--- src/rtl/ts_packet_framer_if.sv ---
// Signal bundle between a payload source / TS sink and the TS packet framer.
// Payload handshake: a byte moves on a clk edge where in_valid & in_ready are both 1;
// in_data/in_pusi must be stable while in_valid is high, and in_ready may depend on out_en.
interface ts_packet_framer_if;
    logic       out_en;
    logic [7:0] in_data;
    logic       in_valid;
    logic       in_pusi;
    logic       in_ready;
    logic [7:0] byte_out;
    logic       byte_valid;
    logic       pkt_start;
    logic       null_pkt;
    logic       underrun;
    logic [3:0] cc_out;
    logic [1:0] state_dbg;

    modport slave (
        input  out_en, in_data, in_valid, in_pusi,
        output in_ready, byte_out, byte_valid, pkt_start, null_pkt, underrun, cc_out, state_dbg
    );

    modport master (
        output out_en, in_data, in_valid, in_pusi,
        input  in_ready, byte_out, byte_valid, pkt_start, null_pkt, underrun, cc_out, state_dbg
    );
endinterface

--- src/rtl/ts_packet_framer.sv ---
// MPEG-2 TS transmit framer: wraps a payload byte stream into 188-byte packets at the
// out_en byte rate, inserting null packets when no payload is waiting at a boundary.
module ts_packet_framer #(
    parameter logic [12:0] PID      = 13'h0100,
    parameter logic [12:0] NULL_PID = 13'h1FFF,
    parameter logic [7:0]  PAD_BYTE = 8'hFF
) (
    input logic              clk,
    input logic              rst,
    ts_packet_framer_if.slave bus
);

    typedef enum logic [1:0] {
        IDLE    = 2'd0,
        HEADER  = 2'd1,
        PAYLOAD = 2'd2
    } state_t;

    state_t      state_q, state_d;
    logic [7:0]  idx_q, idx_d;
    logic [3:0]  cc_q, cc_d;
    logic        pusi_q, pusi_d;
    logic        null_q, null_d;
    logic [7:0]  byte_q, byte_d;
    logic        valid_q, valid_d;
    logic        start_q, start_d;
    logic        under_q, under_d;

    logic [7:0]  idx_next;
    logic [12:0] hdr_pid;
    logic [3:0]  hdr_cc;

    always_comb begin
        state_d  = state_q;
        idx_d    = idx_q;
        cc_d     = cc_q;
        pusi_d   = pusi_q;
        null_d   = null_q;
        byte_d   = byte_q;
        valid_d  = bus.out_en;
        start_d  = 1'b0;
        under_d  = 1'b0;
        idx_next = (idx_q == 8'd187) ? 8'd0 : idx_q + 8'd1;
        hdr_pid  = null_q ? NULL_PID : PID;
        hdr_cc   = null_q ? 4'h0 : cc_q;

        if (bus.out_en) begin
            idx_d   = idx_next;
            state_d = (idx_next < 8'd4) ? HEADER : PAYLOAD;
            case (state_q)
                IDLE, HEADER: begin
                    case (idx_q[1:0])
                        2'd0: begin
                            // Packet type is fixed here; cc advances before use so it starts at 0.
                            start_d = 1'b1;
                            byte_d  = 8'h47;
                            null_d  = ~bus.in_valid;
                            pusi_d  = bus.in_valid & bus.in_pusi;
                            if (bus.in_valid) begin
                                cc_d = cc_q + 4'd1;
                            end
                        end
                        2'd1:    byte_d = {1'b0, pusi_q, 1'b0, hdr_pid[12:8]};
                        2'd2:    byte_d = hdr_pid[7:0];
                        default: byte_d = {4'b0001, hdr_cc};
                    endcase
                end
                PAYLOAD: begin
                    if (null_q || !bus.in_valid) begin
                        byte_d  = PAD_BYTE;
                        under_d = ~null_q;
                    end else begin
                        byte_d  = bus.in_data;
                    end
                end
                default: state_d = IDLE;
            endcase
        end
    end

    always_ff @(posedge clk or negedge rst) begin
        if (!rst) begin
            state_q <= IDLE;
            idx_q   <= 8'd0;
            cc_q    <= 4'hF;
            pusi_q  <= 1'b0;
            null_q  <= 1'b0;
            byte_q  <= 8'h00;
            valid_q <= 1'b0;
            start_q <= 1'b0;
            under_q <= 1'b0;
        end else begin
            state_q <= state_d;
            idx_q   <= idx_d;
            cc_q    <= cc_d;
            pusi_q  <= pusi_d;
            null_q  <= null_d;
            byte_q  <= byte_d;
            valid_q <= valid_d;
            start_q <= start_d;
            under_q <= under_d;
        end
    end

    // A payload byte is taken only on a byte strobe inside a data packet's payload.
    assign bus.in_ready   = bus.out_en & (state_q == PAYLOAD) & ~null_q;
    assign bus.byte_out   = byte_q;
    assign bus.byte_valid = valid_q;
    assign bus.pkt_start  = start_q;
    assign bus.null_pkt   = null_q;
    assign bus.underrun   = under_q;
    assign bus.cc_out     = cc_q;
    assign bus.state_dbg  = state_q;

endmodule

--- src/flat_wrapper.sv ---
// flat-port wrapper written by rule: the top's interface ports become plain ports
module ts_packet_framer_flat 
#(
    parameter logic [12:0] PID      = 13'h0100,
    parameter logic [12:0] NULL_PID = 13'h1FFF,
    parameter logic [7:0]  PAD_BYTE = 8'hFF
)
  (clk, rst, bus_out_en, bus_in_data, bus_in_valid, bus_in_pusi, bus_in_ready, bus_byte_out, bus_byte_valid, bus_pkt_start, bus_null_pkt, bus_underrun, bus_cc_out, bus_state_dbg);
  ts_packet_framer_if bus_i ();
  input logic clk;
  input logic rst;
  input wire logic [$bits(bus_i.out_en)-1:0] bus_out_en;
  input wire logic [$bits(bus_i.in_data)-1:0] bus_in_data;
  input wire logic [$bits(bus_i.in_valid)-1:0] bus_in_valid;
  input wire logic [$bits(bus_i.in_pusi)-1:0] bus_in_pusi;
  output wire logic [$bits(bus_i.in_ready)-1:0] bus_in_ready;
  output wire logic [$bits(bus_i.byte_out)-1:0] bus_byte_out;
  output wire logic [$bits(bus_i.byte_valid)-1:0] bus_byte_valid;
  output wire logic [$bits(bus_i.pkt_start)-1:0] bus_pkt_start;
  output wire logic [$bits(bus_i.null_pkt)-1:0] bus_null_pkt;
  output wire logic [$bits(bus_i.underrun)-1:0] bus_underrun;
  output wire logic [$bits(bus_i.cc_out)-1:0] bus_cc_out;
  output wire logic [$bits(bus_i.state_dbg)-1:0] bus_state_dbg;
  assign bus_i.out_en = bus_out_en;
  assign bus_i.in_data = bus_in_data;
  assign bus_i.in_valid = bus_in_valid;
  assign bus_i.in_pusi = bus_in_pusi;
  assign bus_in_ready = bus_i.in_ready;
  assign bus_byte_out = bus_i.byte_out;
  assign bus_byte_valid = bus_i.byte_valid;
  assign bus_pkt_start = bus_i.pkt_start;
  assign bus_null_pkt = bus_i.null_pkt;
  assign bus_underrun = bus_i.underrun;
  assign bus_cc_out = bus_i.cc_out;
  assign bus_state_dbg = bus_i.state_dbg;
  ts_packet_framer #(.PID(PID), .NULL_PID(NULL_PID), .PAD_BYTE(PAD_BYTE)) u_core (.clk(clk), .rst(rst), .bus(bus_i));
endmodule
--- config.mk ---
export PLATFORM = ihp-sg13g2
export DESIGN_NAME = ts_packet_framer_flat
export DESIGN_NICKNAME = d
export VERILOG_FILES = /design/src/rtl/ts_packet_framer_if.sv /design/src/rtl/ts_packet_framer.sv /design/src/flat_wrapper.sv
export SDC_FILE = /design/constraint.sdc
export NUM_CORES = 1
export LEC_CHECK = 0
export BUFFER_PORTS_ARGS = -buffer_cell sg13g2_buf_2
export CORE_MARGIN = 17
export CORE_UTILIZATION = 49
export DETAILED_ROUTE_END_ITERATION = 16
export GPL_TIMING_DRIVEN = 0
export HOLD_SLACK_MARGIN = 0.08
export PLACE_DENSITY_LB_ADDON = 0.15
export SLEW_MARGIN = 15
export SYNTH_ARGS = -nofsm -noshare
export SYNTH_HDL_FRONTEND = slang
export SYNTH_SLANG_ARGS = --single-unit
--- constraint.sdc ---
create_clock -name clk -period 0.92 [get_ports clk]
set_input_delay 0 -clock clk [delete_from_list [all_inputs] [get_ports clk]]
set_output_delay 0 -clock clk [all_outputs]
set_load 0.005 [all_outputs]
==> results of run 1 <==
==> cells in the final DEF, fill, tap and decap left out, types with 2 or more instances in the layout <==
master and instances:
nand2b_2 2, a22oi_1 2, dfrbpq_2 8, nand3_1 6, nand4_1 2, buf_2 42, buf_1 32, inv_2 2
dfrbpq_1 19, inv_1 12, nand2_1 13, nor3_2 4, nor4_2 4, nand2b_1 4, xnor2_1 6, nand2_2 4
nor2b_1 6, a21oi_2 4, and2_2 2, nor2b_2 2, mux2_1 3, a21o_1 3, nor2_2 2, buf_4 8
o21ai_1 28, nor2_1 5, buf_8 7, dlygate4sd3_1 9, a21oi_1 2
==> registers in the layout, summed over array words and instances, names as in the netlist <==
register and count:
u_core.bus.cc_out 4, u_core.bus.pkt_start 1, u_core.bus.null_pkt 1, u_core.pusi_q 1
u_core.idx_q 8, u_core.bus.byte_out 8, u_core.bus.state_dbg 2, u_core.bus.byte_valid 1
u_core.bus.underrun 1
==> timing repair <==
action                                  CTS  global route
pin swaps                                12            18
resized for setup                        28            28
hold buffers                              9             0
endpoints found under the setup margin   18            22
setup buffers                            17            21
hold endpoints to repair                 11             0
==> cells by family (layout without fill, tap and decap cells) <==
family	Yosys count	in the layout	share of synthesized area [%]
simple gates	61	61	22.0
compound gates	40	40	14.6
flops	27	27	50.5
mux	3	3	2.08
buf+inv	21	114	6.93
xor+xnor	7	7	3.88
==> worst min-delay path: stages <==
cell and delay, ps:
buf_2 60, nor2_2 30, a21oi_2 40, mux2_1 80
==> how the worst min path moves through the flow <==
stage / cells after the start / from / to
final: 4 / bus_in_data[2] / u_core.bus.byte_out[2]$_DFFE_PN0P_
after global routing: 4 / bus_in_data[2] / u_core.bus.byte_out[2]$_DFFE_PN0P_
after CTS: 4 / bus_in_data[1] / u_core.bus.byte_out[1]$_DFFE_PN0P_
after detailed placement: 1 / bus_out_en / u_core.bus.byte_valid$_DFF_PN0_
after global placement: 1 / bus_out_en / u_core.bus.byte_valid$_DFF_PN0_
after floorplan: 0 / bus_out_en / u_core.bus.byte_valid$_DFF_PN0_
==> stage by stage <==
stage	hold slack, ps	setup slack, ps	cell area [um2]	util, %
final	80.7	-148	3730	75.7
after CTS	82.2	-51.0	3500	70.9
after detailed placement	124	-236	3000	60.9
after global routing	84.4	-225	3730	75.7
after floorplan	32.2	-13.2	2640	-
after global placement	122	-120	2920	59.2
==> power by group through the flow <==
| stage | Clock [W] | Sequential [W] | Combinational [W] |
|---|---|---|---|
| after global placement | 0 | 0.00230 | 0.000986 |
| after CTS | 0.000490 | 0.00229 | 0.00144 |
| after detailed placement | 0 | 0.00231 | 0.00110 |
| final | 0.000491 | 0.00230 | 0.00178 |
| after floorplan | 0 | 0.00227 | 0.000665 |
| after global routing | 0.000535 | 0.00233 | 0.00191 |
==> final cells by class <==
cell class / instances / share of cell area [%]
Clock buffer: 7 / 2.33
Timing Repair Buffer: 87 / 24.5
Buffer: 5 / 2.33
Sequential cell: 27 / 35.8
Multi-Input combinational cell: 111 / 32.4
Inverter: 14 / 2.48
Clock inverter: 1 / 0.146
==> routing by layer <==
metal	up-vias	global-route usage, %	routed length, um
Metal2	704	19.9	3510
Metal5	-	0	0
Metal3	86	8.96	2250
Metal4	2	0.557	448
Metal1	750	-	-
==> flow_summary.ini, run 1 <==
[timing]
post-route-min-period_ps = 1070
finalMaxSlewViolations = 0
max-slew-margin-rel_pct = 90.3
rsz0062_at_grt = true
setup_viol_count_final = 21
layout_setup_ws_ps = -148
hold_viol_final = 0
max_slew.worst_pin.slew_ps = 243
clock_skew_ps = 9.96
drv_fanout = 0
period_share_pct = 116
fmax_mhz = 936
setup_tns_ps = -1200

[layout]
antennaDiodeCount = 0
ff_latch_area_um2 = 1340
finalNonFillerCells = 252
n_fill_cell = 206
nNetsFinal = 264
multi_input_area_um2 = 1210
drive_above_1_share_pct = 36.9
syn_to_final_growth_pct = 42.5

[logic_synthesis]
syn_area_um2 = 2620
ys_warn_count = 1
syn_nets = 172
syn-mean-instance-area_um2 = 16.5
ys.flop_type = dfrbpq_1
ys_types = 29
yosysMostFrequentCell = o21ai_1
yosys.area.top_type_share_pct = 50.5
synthTopCellsByCount = o21ai_1 (28), dfrbpq_1 (27), nand2_1 (16)
yosysSeqAreaShare_pct = 50.5
synthTopCellsByArea = dfrbpq_1 (50%), o21ai_1 (9.7%), nand2_1 (4.4%)
synth_area_leader_cell = dfrbpq_1
synth-seq-cells = 27
synthCells = 159

[critical_path]
crit_slowest_cell = dfrbpq_2
crit_buf_inv = 2
path_class = register to register
cp.required_ps = 1000
path_delay_family = simple AND/OR/NAND/NOR gates
path_common_cell = buf_2
rrSetupSlack_ps = -150
reg2reg_to = u_core.bus.state_dbg[0]$_DFFE_PN0P_
crit_chain = nand4_1, buf_2, nor4_2, buf_2, nor3_2, nor2_1, a21o_1
cp-end-kind = register
r2r_start = u_core.idx_q[0]$_DFFE_PN0P_
cp.depth = 7
cp_max_fo = 4
r2r_cells = 7
setup.worst_path.start = u_core.idx_q[0]$_DFFE_PN0P_
cp-start-kind = register
setup.worst_path.end = u_core.bus.state_dbg[0]$_DFFE_PN0P_
critPathMaxStageDelay_ps = 220
critPathArrivalTime_ps = 1150

[clock_network]
clkLatencyLatePin_ps = 200
cts_sinks = 27
cts_made_buffers = 5
root_buffer = buf_4
htree_levels = 2
cts_tree = done
ctsLongestPathBuffers = 2
clkTransAtPathRegs_ps = 50

[routing]
ant_nets = 0
firstDrtPassIters = 4
dr.first_iter.drc_count = 149
wl_per_cell_um = 24.6
drc = 0
route.vias.total = 1542
avgViaCountPerCell = 6.12
routed_wl_mm = 6.21

[floorplanning]
die_y_um = 107
die_w_um = 107
rows = 18
dieArea_um2 = 11500
tapCellCount = 0
core_um2 = 4930
io_pins = 32
initial_core_util_pct = 53.1

[power_and_ir_drop]
p_clk_share_pct = 10.7
powerDensity_nw_per_um2 = 1230
irDropWorstVdd_mv = 16.5
pwr-share-comb_pct = 38.9
power_w = 0.00457
p_switching_w = 0.00133
p_sw_share_pct = 29.0
p_leak_nw = 106
p_int_w = 0.00324
p_seq_share_pct = 50.3

[job]
drv_cap = 0

[global_routing]
grt_pass1_vias = 1386
grt_max_degree = 9
grt_pass1_wl_mm = 8.75
antenna_found_initial = 0
grt_util_all_layers_pct = 6.99
gr-total-overflow = 0

[placement]
dp_cells = 201
io_buffers = 31
dp_hpwl_mm = 3.96
gp_congestion = 0.451

[status]
status = finished, violations left
violations = negative setup slack

[hold_path]
hp-class = input port to register
No activity file was read; power rests on OpenSTA's default activity.
==> run 2: changes to the inputs <==
--- a/config.mk
+++ b/config.mk
@@ -13,4 +13,5 @@
 export HOLD_SLACK_MARGIN = 0.08
 export PLACE_DENSITY_LB_ADDON = 0.15
+export SKIP_CTS_REPAIR_TIMING = 1
 export SLEW_MARGIN = 15
 export SYNTH_ARGS = -nofsm -noshare
==> constraint.sdc (replaced) <==
create_clock -name clk -period 0.92 [get_ports clk]
set_input_delay 0 -clock clk [delete_from_list [all_inputs] [get_ports clk]]
set_output_delay 0 -clock clk [all_outputs]
set_load 0.01 [all_outputs]
==> run 2 against run 1 <==
  * Sequential power barely moved
  * Setup slack got worse by 15 ps
  * Critical path type unchanged
  * Non-clock buffer count rose by 3
  * Wire length fell by 0.71%
  * Sequential cell count did not move
  * The run still ends with negative setup slack unresolved
  * Core utilization rose by 0.88 points
  * Global-route usage fell by 0.80 points
  * Power rose by 4.5%
  * Combinational power rose by 13%
==> flow_summary.ini, run 2 (same netlist as run 1, synthesis figures left out) <==
[layout]
antennaDiodeCount = 0
design_area_um2 = 3780
nNetsFinal = 267
final_common_cell = buf_1
syn_to_final_growth_pct = 44.1
drive_above_1_share_pct = 32.9
final_util_pct = 76.6
mostFrequentLayoutCells = buf_1 (39), buf_2 (38), o21ai_1 (28)

[global_routing]
antenna_found_initial = 0
grt_pass1_vias = 1276
grt_util_all_layers_pct = 6.19
gr-total-overflow = 0
grt_max_degree = 9
grt_pass1_wl_mm = 7.85

[floorplanning]
dieArea_um2 = 11500
initial_core_util_pct = 53.1
core_um2 = 4930
io_pins = 32
tapCellCount = 0
rows = 18
die_w_um = 107
die_y_um = 107

[timing]
worst_hold_slack_ps = 83.6
drv_fanout = 0
fmax_mhz = 923
max_slew.worst_pin.slew_ps = 244
period_share_pct = 118
finalMaxSlewViolations = 0
post-route-min-period_ps = 1080
hold_viol_final = 0
max-slew-margin-rel_pct = 90.3
rsz0062_at_grt = true
layout_setup_ws_ps = -163
clock_skew_ps = 6.59
setup_viol_count_final = 18

[critical_path]
cp.required_ps = 970
r2r_cells = 7
cp_max_fo = 5
critPathArrivalTime_ps = 1130
reg2reg_to = u_core.bus.byte_out[3]$_DFFE_PN0P_
setup.worst_path.start = u_core.idx_q[1]$_DFFE_PN0P_
rrSetupSlack_ps = -160
path_class = register to register
r2r_start = u_core.idx_q[1]$_DFFE_PN0P_
cp-end-kind = register
cp-start-kind = register

[clock_network]
htree_levels = 2
root_buffer = buf_4
cts_made_buffers = 5
ctsLongestPathBuffers = 2
cts_tree = done
clkLatencyLatePin_ps = 200
cts_sinks = 27
clkTransAtPathRegs_ps = 50

[hold_path]
whs_endpoint = u_core.bus.state_dbg[0]$_DFFE_PN0P_
hold-path-cell-count = 4
min_from = bus_out_en
hp-class = input port to register

[routing]
wl_per_cell_um = 24.2
firstDrtPassIters = 4
ant_nets = 0
drc = 0
routed_wl_mm = 6.16
avgViaCountPerCell = 5.96
dr.first_iter.drc_count = 123
route.vias.total = 1521

[placement]
gp_congestion = 0.451
placed_area_um2 = 3000
io_buffers = 31
dp_hpwl_mm = 3.96

[job]
drv_cap = 0

[power_and_ir_drop]
p_leak_nw = 105
power_w = 0.00478
powerDensity_nw_per_um2 = 1270
irDropWorstVdd_mv = 7.01

[status]
violations = negative setup slack
status = finished, violations left
==> run 2: cell types whose count changed in the layout (fill, tap and decap cells not counted), moves of 2 or more <==
cell,before,now
buf_16,1,3
nor2_1,5,7
inv_2,2,0
buf_2,42,38
buf_1,32,39
nor2_2,2,0
==> run 2: layout make-up <==
class                      count  area [um2]
sequential                    27        1340
multi-input combinational    111        1190
fill                         206        1160
timing repair buffer          88         924
buffer                         7         142
inverter                      14        94.3
clock buffer                   7        87.1
clock inverter                 1        5.44
==> run 2: critical path, cell delays in order (launching register included) <==
cell and delay (ps):
dfrbpq_2 230, buf_8 90, buf_16 70, buf_16 60
nand2_2 60, o21ai_1 150, a221oi_1 130, o21ai_1 140
==> run 2: metal layers <==
metal | vias up | global-route usage [%] | wire length (um)
Metal1 | 761 | - | -
Metal2 | 678 | 17.3 | 3270
Metal3 | 80 | 8.54 | 2290
Metal4 | 2 | 0.0857 | 597
Metal5 | - | 0 | 0
==> run 2: report_power, final <==
part	switching, W	internal (W)
combinational	0.000916	0.00109
clock	0.000255	0.000229
sequential	0.000209	0.00208
total	0.00138	0.00340
==> run 2: how the worst max path moves through the flow <==
stage,end,slack (ps),cells past startpoint
after detailed placement,u_core.bus.cc_out[3]$_DFFE_PN1P_,-240,8
final,u_core.bus.byte_out[3]$_DFFE_PN0P_,-160,7
after floorplan,u_core.bus.state_dbg[0]$_DFFE_PN0P_,-10,5
after CTS,u_core.bus.state_dbg[0]$_DFFE_PN0P_,-200,7
after global placement,u_core.bus.state_dbg[0]$_DFFE_PN0P_,-120,5
after global routing,u_core.bus.byte_out[3]$_DFFE_PN0P_,-260,7
==> run 2: per-stage QoR <==
stage / setup TNS [ps] / instances / worst slack, ps
global placement: -782 / 190 / -120
global route: -2180 / 255 / -260
floorplan: -13.2 / 159 / -13.2
CTS: -2040 / 209 / -200
finish: -1170 / 255 / -163
detailed placement: -2700 / 201 / -236
==> run 3: changes to the inputs <==
CORE_UTILIZATION = 59   (was 49)
SKIP_LAST_GASP = 1   (was not set)
clock period = 1.4 ns   (was 0.92 ns; I/O delays follow)
==> run 3 against run 2 <==
  * The run now ends clean
  * Sequential cell count unchanged
  * Combinational power decreased by 62%
  * Worst hold slack gained 3.7 ps
  * Clock skew rose by 5.3 ps
  * Die area shrank 12%
==> flow_summary.ini, run 3 (same netlist as run 1, synthesis figures left out) <==
[timing]
max-slew-margin-rel_pct = 90.1
hold_viol_final = 0
post-route-min-period_ps = 1320
drv_fanout = 0
finalMaxSlewViolations = 0
setup_tns_ps = 0
fmax_mhz = 760
max_slew.worst_pin.slew_ps = 248
setup_viol_count_final = 0
clock_skew_ps = 11.8
rsz0062_at_grt = false
period_share_pct = 94.0

[clock_network]
cts_sinks = 27
cts_made_buffers = 5
cts_tree = done
ctsLongestPathBuffers = 2
htree_levels = 2
clkTransAtPathRegs_ps = 80
root_buffer = buf_2
clkLatencyLatePin_ps = 210

[placement]
io_buffers = 31
dp_cells = 201
placed_area_um2 = 2980
gp_congestion = 0.459
dp_hpwl_mm = 3.87

[global_routing]
antenna_found_initial = 0
grt_pass1_vias = 1264
gr-total-overflow = 0
grt_util_all_layers_pct = 7.02
grt_pass1_wl_mm = 7.63
grt_max_degree = 9

[floorplanning]
die_w_um = 101
tapCellCount = 0
core_um2 = 4260
die_y_um = 101
io_pins = 32
rows = 17
initial_core_util_pct = 61.6
dieArea_um2 = 10100

[layout]
antennaDiodeCount = 0
drive_above_1_share_pct = 20.8
final_util_pct = 74.7
final_common_cell = buf_2
n_fill_cell = 190
mostFrequentLayoutCells = buf_2 (38), o21ai_1 (28), dfrbpq_1 (27)
design_area_um2 = 3180
nNetsFinal = 230
syn_to_final_growth_pct = 21.3
finalNonFillerCells = 216

[routing]
routed_wl_mm = 5.02
ant_nets = 0
drc = 0
wl_per_cell_um = 23.2
dr.first_iter.drc_count = 102
route.vias.total = 1326
firstDrtPassIters = 4
avgViaCountPerCell = 6.14

[critical_path]
critPathArrivalTime_ps = 1400
critPathMaxStageDelay_ps = 340
cp.depth = 9
path_class = input port to register
cp-end-kind = register
r2r_cells = 7
cp-start-kind = input port
crit_buf_inv = 5
crit_slowest_cell = dlygate4sd3_1
cp.required_ps = 1490
path_common_cell = nor4_2
cp_max_fo = 8
crit_chain = dlygate4sd3_1, buf_2, buf_16, buf_1, inv_8, nor4_2, nand2_2, nor4_2, xnor2_1
rrSetupSlack_ps = 230
path_delay_family = buffers and inverters

[power_and_ir_drop]
irDropWorstVdd_mv = 4.38
powerDensity_nw_per_um2 = 779
p_leak_nw = 88.5

[hold_path]
hold-path-cell-count = 4
hp-class = input port to register

[job]
drv_cap = 0

[status]
status = finished clean
==> run 3: final timing paths <==
kind                                                          from                                 end
max in group asynchronous                                      rst         u_core.idx_q[5]$_DFFE_PN0P_
worst min-delay path                                bus_in_data[1]  u_core.bus.byte_out[1]$_DFFE_PN0P_
worst max register to register         u_core.idx_q[1]$_DFFE_PN0P_  u_core.bus.byte_out[1]$_DFFE_PN0P_
worst min register to register  u_core.bus.byte_out[0]$_DFFE_PN0P_  u_core.bus.byte_out[0]$_DFFE_PN0P_
min in group asynchronous                                      rst         u_core.idx_q[3]$_DFFE_PN0P_
worst max-delay path                                    bus_out_en    u_core.bus.cc_out[3]$_DFFE_PN1P_
==> run 3: routing by layer <==
layer	wire [um]	up-vias	global-route usage, %
Metal1	-	676	-
Metal2	2710	604	19.9
Metal3	2010	46	9.08
Metal4	290	0	0.548
Metal5	0	-	0
==> run 3: stage by stage <==
step | total power [W] | hold slack, ps | worst slack [ps]
final | 0.00247 | 87.2 | 84.5
after global routing | 0.00261 | 86.3 | 28.3
after CTS | 0.00246 | -110 | 254
after detailed placement | 0.00225 | 123 | 228
after global placement | 0.00217 | 121 | 336
after floorplan | 0.00194 | 32.2 | 407
==> run 3: area by class of cell <==
| class | instances | area, um2 | share of cell area [%] |
|---|---|---|---|
| multi-input combinational | 111 | 1120 | 35.1 |
| inverter | 14 | 88.9 | 2.80 |
| sequential | 27 | 1320 | 41.6 |
| clock buffer | 5 | 45.4 | 1.43 |
| clock inverter | 1 | 5.44 | 0.171 |
| timing repair buffer | 51 | 508 | 16.0 |
| buffer | 7 | 92.5 | 2.91 |
==> run 3: worst register-to-register path, stage delays in order, from the launching register on <==
cell,delay (ps)
dfrbpq_1,260
buf_1,120
buf_1,170
nand2b_1,120
nand2_1,60
a21oi_1,110
a21oi_1,90
mux2_1,120
==> run 3: where the power goes <==
group | total (W) | internal [W] | switching [W]
logic | 0.000768 | 0.000337 | 0.000432
clock network | 0.000231 | 0.0000742 | 0.000157
registers | 0.00148 | 0.00134 | 0.000135
total | 0.00247 | 0.00175 | 0.000723
